### config.mk
export PLATFORM = ihp-sg13g2
export DESIGN_NAME = op_dispatch
export DESIGN_NICKNAME = d
export VERILOG_FILES = /design/src/rtl/op_dispatch.sv
export SDC_FILE = /design/constraint.sdc
export NUM_CORES = 1
export LEC_CHECK = 0
export BUFFER_PORTS_ARGS = -buffer_cell sg13g2_buf_4
export CAP_MARGIN = 0
export CORE_ASPECT_RATIO = 0.75
export CORE_UTILIZATION = 45
export DETAILED_ROUTE_END_ITERATION = 6
export HOLD_SLACK_MARGIN = 0.06
export PLACE_DENSITY_LB_ADDON = 0.25
export SLEW_MARGIN = 40
export SYNTH_ARGS = -nofsm -noshare
export SYNTH_HDL_FRONTEND = slang
export SYNTH_SLANG_ARGS = --single-unit
### constraint.sdc
create_clock -name clk -period 1.3 [get_ports clk]
set_input_delay 0.26 -clock clk [delete_from_list [all_inputs] [get_ports clk]]
set_output_delay 0.26 -clock clk [all_outputs]
set_load 0.05 [all_outputs]
### src/rtl/op_dispatch.sv
// op_dispatch: command front end of the arithmetic datapath.
// Accepts one {sel, a, b} command, pulses the selected unit's start for one
// cycle, waits for that unit's done and holds its result until it is taken.
// Optional watchdog on the wait: define OP_DISPATCH_TIMEOUT_EN.
module op_dispatch #(
    parameter int WIDTH   = 16,
    parameter int TIMEOUT = 255
) (
    input  logic             clk,
    input  logic             rst_n,
    input  logic             in_valid,
    output logic             in_ready,
    input  logic [1:0]       in_sel,
    input  logic [WIDTH-1:0] in_a,
    input  logic [WIDTH-1:0] in_b,
    output logic [3:0]       u_start,
    output logic [WIDTH-1:0] u_a,
    output logic [WIDTH-1:0] u_b,
    input  logic [3:0]       u_done,
    input  logic [WIDTH:0]   u_y0,
    input  logic [WIDTH:0]   u_y1,
    input  logic [WIDTH:0]   u_y2,
    input  logic [WIDTH:0]   u_y3,
    output logic             out_valid,
    input  logic             out_ready,
    output logic [WIDTH-1:0] out_result,
    output logic             out_overflow,
    output logic             out_timeout,
    output logic             busy
);
    typedef enum logic [1:0] {IDLE = 2'd0, ISSUE = 2'd1, WAIT = 2'd2, HOLD = 2'd3} state_t;

    state_t         state, state_nx;
    logic [1:0]     sel;
    logic [WIDTH:0] y_sel;
    logic           done_sel;
    logic           wd_fire;

    // Ready is gated by reset so nothing looks acceptable while reset is held.
    assign in_ready = rst_n && (state == IDLE);
    assign busy     = (state != IDLE);
    assign done_sel = u_done[sel];

    // Result of the unit that was launched; other units are never looked at.
    always_comb begin
        y_sel = u_y0;
        case (sel)
            2'd1:    y_sel = u_y1;
            2'd2:    y_sel = u_y2;
            2'd3:    y_sel = u_y3;
            default: y_sel = u_y0;
        endcase
    end

`ifdef OP_DISPATCH_TIMEOUT_EN
    localparam int CW = ($clog2(TIMEOUT + 1) > 8) ? $clog2(TIMEOUT + 1) : 8;
    logic [CW-1:0] wd_cnt;

    // Watchdog: zeroed during ISSUE so it starts at 0 on entry to WAIT, counts WAIT cycles.
    always_ff @(posedge clk or negedge rst_n) begin
        if (!rst_n)
            wd_cnt <= '0;
        else if (state == ISSUE)
            wd_cnt <= '0;
        else if (state == WAIT)
            wd_cnt <= wd_cnt + CW'(1);
    end

    // Fires on the TIMEOUT-th WAIT cycle; a done in the same cycle takes priority.
    assign wd_fire = (state == WAIT) && !done_sel && (wd_cnt == CW'(TIMEOUT - 1));
`else
    assign wd_fire = 1'b0;
`endif

    // State register.
    always_ff @(posedge clk or negedge rst_n) begin
        if (!rst_n) state <= IDLE;
        else        state <= state_nx;
    end

    // Next-state logic.
    always_comb begin
        state_nx = state;
        case (state)
            IDLE:    if (in_valid) state_nx = ISSUE;
            ISSUE:   state_nx = WAIT;
            WAIT:    if (done_sel || wd_fire) state_nx = HOLD;
            HOLD:    if (out_ready) state_nx = IDLE;
            default: state_nx = IDLE;
        endcase
    end

    // Command latch, start pulse and held result registers.
    always_ff @(posedge clk or negedge rst_n) begin
        if (!rst_n) begin
            sel          <= 2'd0;
            u_a          <= '0;
            u_b          <= '0;
            u_start      <= 4'b0000;
            out_valid    <= 1'b0;
            out_result   <= '0;
            out_overflow <= 1'b0;
            out_timeout  <= 1'b0;
        end else begin
            u_start <= 4'b0000;
            case (state)
                IDLE: if (in_valid) begin
                    sel     <= in_sel;
                    u_a     <= in_a;
                    u_b     <= in_b;
                    u_start <= 4'b0001 << in_sel;
                end
                WAIT: if (done_sel) begin
                    out_result   <= y_sel[WIDTH-1:0];
                    out_overflow <= y_sel[WIDTH];
                    out_timeout  <= 1'b0;
                    out_valid    <= 1'b1;
                end else if (wd_fire) begin
                    out_result   <= '1;
                    out_overflow <= 1'b1;
                    out_timeout  <= 1'b1;
                    out_valid    <= 1'b1;
                end
                HOLD: if (out_ready) out_valid <= 1'b0;
                default: ;
            endcase
        end
    end
endmodule

== After elaboration in Yosys (flattened, before gate mapping) ==
Cells that the tools add are included.
Word-level totals
  register bits after elaboration: 59
  input bits: 110
  output and inout bits: 57
  logic and storage cells: 43
Operators by class
  magnitude comparators: 1
  equal/unequal tests: 9
  shifts and indexed selects: 1
  reductions and logical operators: 8
  mux-type cells: 15
Operators with widths (number)
  17-bit case mux with 3 select lines: 1
  16-bit two-way mux: 1
  2-bit equality test (second input constant): 4
  4-bit two-way mux: 2
  2-bit case mux with 4 select lines: 1
  2-bit two-way mux: 3
  2-bit != test (second input constant): 3
  3-bit AND reduction: 2
  1-bit two-way mux: 5
  2-bit by 1-bit equality test with 1-bit output (second input constant): 2
  2-bit AND reduction: 2
  2-bit nonzero test: 2
  1-bit by 2-bit << shifter with 4-bit output (first input constant): 1
  2-bit by 3-bit less-than comparator with 1-bit output (second input constant): 1
  1-bit binary-select mux with 2-bit select: 1
  2-bit zero test: 1
  1-bit case mux with 2 select lines: 1
  1-bit logical AND: 1

== Depth between registers and ports, before layout ==
Gate-level depths: netlist of the first run.
  depth in word-level cells: 4
  gate-level depth with buffers: 6
  mapped depth without buffers: 3

== Worst setup path after synthesis of the first run ==
No wires, ideal clock.
  path kind: flip-flop to flip-flop
  from: register sel[0]
  to: register out_result[10]
  period minus slack after synthesis: 1.028 ns
  buffers on the path: 3
  cell stages (with the launch flop): 7
  required time: 1.177 ns
  data arrival time: 0.904 ns
  setup slack: 0.272 ns
  setup time: 0.123 ns
  path through: dfrbpq_1 buf_8 mux4_1 nand3b_1 buf_4 buf_8 mux2_1
On the way
  word-level cells in the longest chain between the ends: 3
  elaborated cells on any way between the ends: 8
  classes of those cells: eq/ne: 3; mux: 4; reduce/logical: 1
Ends and longest elaborated chain
  start, declared: line 34  | logic [1:0] sel;
  start signal, assigned: line 108  | sel <= in_sel;
  2-bit equality test, or another cell as far along: line 47  | case (sel)
  17-bit case mux with 3 select lines or 1-bit two-way mux (tied branches): line 47, 42
  16-bit two-way mux or 2-bit AND reduction (tied branches)
  end signal, assigned: line 114  | out_result <= y_sel[WIDTH-1:0];
  end, declared: line 26  | output logic [WIDTH-1:0] out_result,
Parallel ways exist; a longest one is shown, timed or not. The select of a mux whose other input is x is not followed.
A chain may end at the register's enable or synchronous reset.

== Worst setup path in the final report of the first run ==
  from: register state[1]
  to: output port in_ready
On the way
  word-level cells in the longest chain between the ends: 2
Ends and longest elaborated chain
  start, declared: line 33  | state_t state, state_nx;
  start signal, assigned: line 78  | else state <= state_nx;
  2-bit zero test: line 40  | assign in_ready = rst_n && (state == IDLE);
  1-bit logical AND: line 40
  end, declared: line 12  | output logic in_ready,
No other way between the ends.

==> summary.md, run 1 <==
| Metric | Value |
|---|---|
| Max-fanout violation count | 1 |
| Fin crit share | 0.920 |
| First-pass GRT wire length | 17.7 mm |
| Final #Nets | 464 |
| DRC | 0 |
| WL Metal4 | 50 um |
| CP max-delay cell | dfrbpq_1 |
| DP Area | 0.00723 mm2 |
| Reg2reg start | sel[0]$_DFFE_PN0P_ |
| Post-CTS Resized | 0 |
| Worst skew pair latency | 0.32 ns |
| Num rows | 23 |
| Final setup fails | 0 |
| Core area | 0.0103 mm2 |
| Syn Inst Count | 157 |
| Die X | 154 um |
| Count of cell types in the netlist | 16 |
| NetSw | 2.97 mW |
| Bufs and invs on worst path | 1 |
| Grt ovf | 0 |
| Share of layout cells above drive strength 1 | 0.522 |
| Initial drt markers | 76 |
| Tapcells | 0 |
| DR pass1 iterations | 4 |
| CTS buffer count | 17 |
| Vias/cell | 5.42 |
| Hold Path Origin | in_sel[1] |
| Syn_nets | 267 |
| Tightest Hold Check Type | in2reg |
| Failing checks | fanout limit |
| Clock tree root driver cell | buf_4 |
| Htree depth | 4 |
| Clock Sinks | 58 |
| Seq pwr share | 0.407 |
| Critical Path RT | 1.04 ns |
| Int Pwr | 6.68 mW |
| R2R Setup Slk | 0.14 ns |
| Commonest cells after routing, fill and taps aside | buf_4 (166), dfrbpq_1 (58), mux2_1 (52) |
| Initial antenna violation count | 0 |
| Overall Power | 9.65 mW |
| Largest net degree at the start of global routing | 17 |
| Worst reg2reg endpoint | out_result[13]$_DFFE_PN0P_ |
| # diodes | 0 |
| Fill cells | 438 |
| Setup TNS Final | 0 ns |
| Final Cell Area | 0.00765 mm2 |
| Max Buffers Root-to-Sink | 2 |
| Clock share of power | 0.149 |
| Die Y | 124 um |
| Max_cap viols | 0 |
| Initial core utilization | 0.464 |
| Top-level I/O count | 167 |
| Worst vdd ir | 23,200 uV |
| Post-DRT Antenna Nets | 0 |
| Worst-path fanout max | 6 |
| Syn avg cell area | 30.3 um2 |
| Status | finished, violations left |
| CP endpoint kind | output pin |
| RSZ-0062 raised after global routing | false |
| Clk_skew | 0.00240 ns |
| Slew @ Worst Pin | 0.389 ns |
| Final GP Congestion | 0.568 |
| Tot GR Track Use | 0.0850 |
| Leak pwr | 239 nW |
| Metal3 WL | 5.31 mm |
| Worst Hold Path EP | u_start[1]$_DFF_PN0_ |
| Net Sw Frac | 0.308 |
| Min cycle time layout | 1.20 ns |
| Hold depth | 2 |
| CTS tree | built |
| R2R depth | 4 |
| Layout area overhead | 60.7% |
| Commonest non-fill, non-tap cell in the layout | buf_4 |
| Ys Warns | 1 |
| IO buf count | 165 |
| Logic pwr share | 0.444 |
| Post-synthesis sequential area ratio | 0.597 |
| Max_slew headroom | 0.845 |
| Metal2 WL | 6.41 mm |
| Via count | 1,939 |
| Final Max Slew Viols | 0 |
| Final hold slack | 0.0854 ns |
| Vias in the first global route | 2,283 |
| CP peak stage delay | 0.22 ns |
| CP Launch Type | flop |
| Hold Buf Count CTS | 0 |
| Worst Path Arrival | 0.94 ns |
| Pwr Density | 1260 mW/mm2 |
| Endpoints failing hold | 0 |
| Yosys reg bits | 58 |
| Util after Layout | 0.745 |
| Clock transition at path regs | 0.03 ns |
| Wirelength, routed | 11.8 mm |
| Detail Placement HPWL | 10.0 mm |
| Max Fclk | 0.836 GHz |
| CP delay by family, top | simple AND/OR/NAND/NOR gates |
| Cells along the critical path | nor2_1 -> and2_1 -> buf_4 |
| Post-CTS Setup Inserts | 0 |
| Routed wire length per instance | 32.9 um |
| Die Footprint | 0.0191 mm2 |
| Crit Path Category | reg2out |
| Mapped Area | 0.00476 mm2 |
metrics by stage:
step	instances	worst slack, ns
floorplan	157	0.272
global route	358	0.0247
CTS	358	0.0858
global placement	335	0.124
detailed placement	335	0.0722
finish	358	0.104
layer usage:
metal / vias to the layer above / track usage / part of all wire
Metal5: - / 0 / 0
Metal4: 0 / 0 / 0.0043
Metal3: 14 / 0.139 / 0.45
Metal2: 870 / 0.209 / 0.54
Metal1: 1055 / - / -
power groups by stage:
stage	logic, mW	clock network (mW)	registers [mW]
floorplan	1.65	0	5.13
detailed placement	4.33	0	3.94
global route	4.48	1.54	4.01
finish	4.29	1.44	3.92
CTS	4.34	1.46	3.94
global placement	4.29	0	3.94
synth_stat cells, drive strengths merged:
cell type | n | area share
a21oi | 2 | 0.0038
and2 | 1 | 0.0019
dfrbpq | 58 | 0.60
mux4 | 18 | 0.14
tielo | 1 | 0.0015
mux2 | 52 | 0.20
buf | 11 | 0.030
inv | 3 | 0.0034
nand2 | 3 | 0.0046
nand3 | 1 | 0.0019
nor3 | 4 | 0.0076
nor2 | 1 | 0.0015
nand3b | 2 | 0.0053
logic make-up (layout without fill, tap and decap cells):
group | after synthesis | count (layout) | share of synthesized area
multiplexers | 70 | 70 | 0.342
flip-flops | 58 | 58 | 0.597
buffers and inverters | 14 | 215 | 0.0331
AND/OR/NAND/NOR | 12 | 12 | 0.0229
AO/OA/AOI/OAI | 2 | 2 | 0.00381
other | 1 | 1 | 0.00152
state kept, by name, indices dropped and copies added, names as in the netlist:
name          flops
state             2
out_result       16
u_b              16
out_valid         1
u_start           4
out_overflow      1
sel               2
u_a              16
worst max path at each step:
stage,from,to,slack [ns],depth (start not counted)
after floorplan,sel[0]$_DFFE_PN0P_,out_result[10]$_DFFE_PN0P_,0.27,6
after global placement,u_done[2],out_result[3]$_DFFE_PN0P_,0.12,5
after detailed placement,u_done[2],out_result[8]$_DFFE_PN0P_,0.07,5
after CTS,state[1]$_DFFE_PN0P_,in_ready,0.09,3
after global routing,state[1]$_DFFE_PN0P_,in_ready,0.02,3
final,state[1]$_DFFE_PN0P_,in_ready,0.10,3
cell type report:
cell class              count  area (um2)  area share
clock buffers              17         392      0.0512
clock inverters             6        32.7     0.00427
inverters                   3        16.3     0.00213
multi-input cells          84        1760       0.229
flip-flops and latches     58        2840       0.371
tie cells                   1        7.26    0.000948
repair buffers            189        2610       0.341
Note: power is estimated with default switching activity, not from simulation.
==> run 2, diff against run 1 <==
--- a/config.mk
+++ b/config.mk
@@ -9,4 +9,5 @@
 export CAP_MARGIN = 0
 export CORE_ASPECT_RATIO = 0.75
+export CORE_MARGIN = 18
 export CORE_UTILIZATION = 45
 export DETAILED_ROUTE_END_ITERATION = 6
==> constraint.sdc (replaced) <==
create_clock -name clk -period 1.3 [get_ports clk]
set_input_delay 0.26 -clock clk [delete_from_list [all_inputs] [get_ports clk]]
set_output_delay 0.26 -clock clk [all_outputs]
set_load 0.02 [all_outputs]
==> run 2 against run 1 <==
  * Die area up 1.5%
  * Flip-flop and latch count unchanged
  * Cell area up 0.52%
  * Largest power group is now sequential cells
  * Count of clock-buffer cells in the layout unchanged
  * Routed wire length down 0.14%
  * Highest routed layer unchanged
  * The run still ends with fanout limit unresolved
  * Worst hold slack worse by 0.0095 ns
  * Combinational power down 21%
  * Sequential share of layout area down 0.19 points
==> summary.md, run 2 (same netlist as run 1, synthesis figures left out) <==
| Metric | Value |
|---|---|
| Status | finished, violations left |
| Failing checks | fanout limit |
| Hold depth | 2 |
| Layout area overhead | 61.5% |
| Wirelength, routed | 11.7 mm |
| Metal2 WL | 6.25 mm |
| Tot GR Track Use | 0.0849 |
| Final Cell Area | 0.00769 mm2 |
| Clock Sinks | 58 |
| WL Metal4 | 21 um |
| Leak pwr | 241 nW |
| Top-level I/O count | 167 |
| Crit Path Category | reg2out |
| CP delay by family, top | simple AND/OR/NAND/NOR gates |
| Die X | 155 um |
| Clock tree root driver cell | buf_4 |
| Metal3 WL | 5.48 mm |
| CP max-delay cell | dfrbpq_1 |
| Worst vdd ir | 14,300 uV |
| Fin crit share | 0.918 |
| Slew @ Worst Pin | 0.219 ns |
| Post-CTS Setup Inserts | 0 |
| CTS tree | built |
| Max_cap viols | 0 |
| Worst Path Arrival | 0.93 ns |
| Htree depth | 4 |
| Endpoints failing hold | 0 |
| Detail Placement HPWL | 9.95 mm |
| Post-DRT Antenna Nets | 0 |
| Min cycle time layout | 1.19 ns |
| Bufs and invs on worst path | 1 |
| Final Max Slew Viols | 0 |
| R2R depth | 4 |
| Num rows | 23 |
| CTS buffer count | 17 |
| Core area | 0.0103 mm2 |
| Max Buffers Root-to-Sink | 2 |
| Initial drt markers | 80 |
| Top Registers | out_result (16), u_a (16), u_b (16) |
| Final GP Congestion | 0.569 |
| IO buf count | 165 |
| Cell depth of the worst setup path | 3 |
| Tightest Hold Check Type | in2reg |
| CP endpoint kind | output pin |
| Die Y | 125 um |
| Initial core utilization | 0.464 |
| DRC | 0 |
| Share of layout cells above drive strength 1 | 0.529 |
| DP Area | 0.00725 mm2 |
| Routed wire length per instance | 32.4 um |
| Largest net degree at the start of global routing | 17 |
| Die Footprint | 0.0194 mm2 |
| Worst skew pair latency | 0.33 ns |
| CP peak stage delay | 0.22 ns |
| Tapcells | 0 |
| Commonest non-fill, non-tap cell in the layout | buf_4 |
| Util after Layout | 0.749 |
| Max Fclk | 0.838 GHz |
| Clock transition at path regs | 0.03 ns |
| Cells along the critical path | nor2_1 -> and2_1 -> buf_4 |
| Final #Nets | 469 |
| Pwr Density | 1140 mW/mm2 |
| First-pass GRT wire length | 17.5 mm |
| DR pass1 iterations | 4 |
| Via count | 1,945 |
| Worst-path fanout max | 6 |
| Vias/cell | 5.36 |
| Setup TNS Final | 0 ns |
| Final setup fails | 0 |
| Grt ovf | 0 |
| Commonest cells after routing, fill and taps aside | buf_4 (166), dfrbpq_1 (58), mux2_1 (52) |
| Max-fanout violation count | 1 |
| Clk_skew | 0.00234 ns |
| Critical Path RT | 1.04 ns |
| # diodes | 0 |
| RSZ-0062 raised after global routing | false |
| Vias in the first global route | 2,289 |
| CP Launch Type | flop |
| Initial antenna violation count | 0 |
| Max_slew headroom | 0.913 |
[run 2: changes by cell type in the layout (fill, tap and decap cells not counted)]
cell           previous run  this run
buf_1                    19        18
dlygate4sd3_1             0         1
buf_2                     3         9
buf_8                    18        17
[run 2: worst reg2reg max path, stage by stage, from the launching register on]
cell and delay (ns):
dfrbpq_1 0.25, buf_2 0.13, buf_2 0.21, mux4_1 0.29
mux2_1 0.12
[run 2: final timing paths]
| kind | from | to | slack (ns) |
|---|---|---|---|
| min in group asynchronous | rst_n | u_b[8]$_DFFE_PN0P_ | 0.15 |
| worst max-delay path | state[1]$_DFFE_PN0P_ | in_ready | 0.11 |
| worst min-delay path | in_sel[0] | u_start[0]$_DFF_PN0_ | 0.08 |
| worst max register to register | sel[1]$_DFFE_PN0P_ | out_result[11]$_DFFE_PN0P_ | 0.18 |
| max in group asynchronous | rst_n | out_result[14]$_DFFE_PN0P_ | 0.78 |
| worst min register to register | out_result[2]$_DFFE_PN0P_ | out_result[2]$_DFFE_PN0P_ | 0.32 |
[run 2: metal layers]
layer | global-route usage | vias to the layer above | part of all wire
Metal1 | - | 1060 | -
Metal4 | 0 | 0 | 0.0018
Metal3 | 0.145 | 7 | 0.47
Metal2 | 0.201 | 878 | 0.53
Metal5 | 0 | - | 0
[run 2: power by group]
part           switching, mW  internal [mW]
clock network          0.517          0.938
logic                   1.29           2.09
registers              0.328           3.60
[run 2: layout make-up]
cell class / count / area, um2
Sequential cell: 58 / 2840
Tie cell: 1 / 7.26
Multi-Input combinational cell: 84 / 1760
Timing Repair Buffer: 194 / 2650
Clock buffer: 17 / 392
Fill cell: 421 / 2570
Clock inverter: 6 / 32.7
Inverter: 3 / 16.3
[run 2: through the flow]
stage	cells	hold slack, ns	worst slack, ns	power [mW]
CTS	362	0.0678	0.0202	8.83
floorplan	157	0.293	0.273	5.92
global placement	338	0.310	0.155	7.30
global route	363	0.0613	0.0259	9.14
detailed placement	339	0.304	0.0219	7.36
finish	363	0.0759	0.106	8.76
[run 2: what timing repair did]
item,in CTS,in global routing
gates resized for setup,0,1
endpoints found under the hold margin,0,2
endpoints found under the setup margin,0,7
hold buffers,0,1
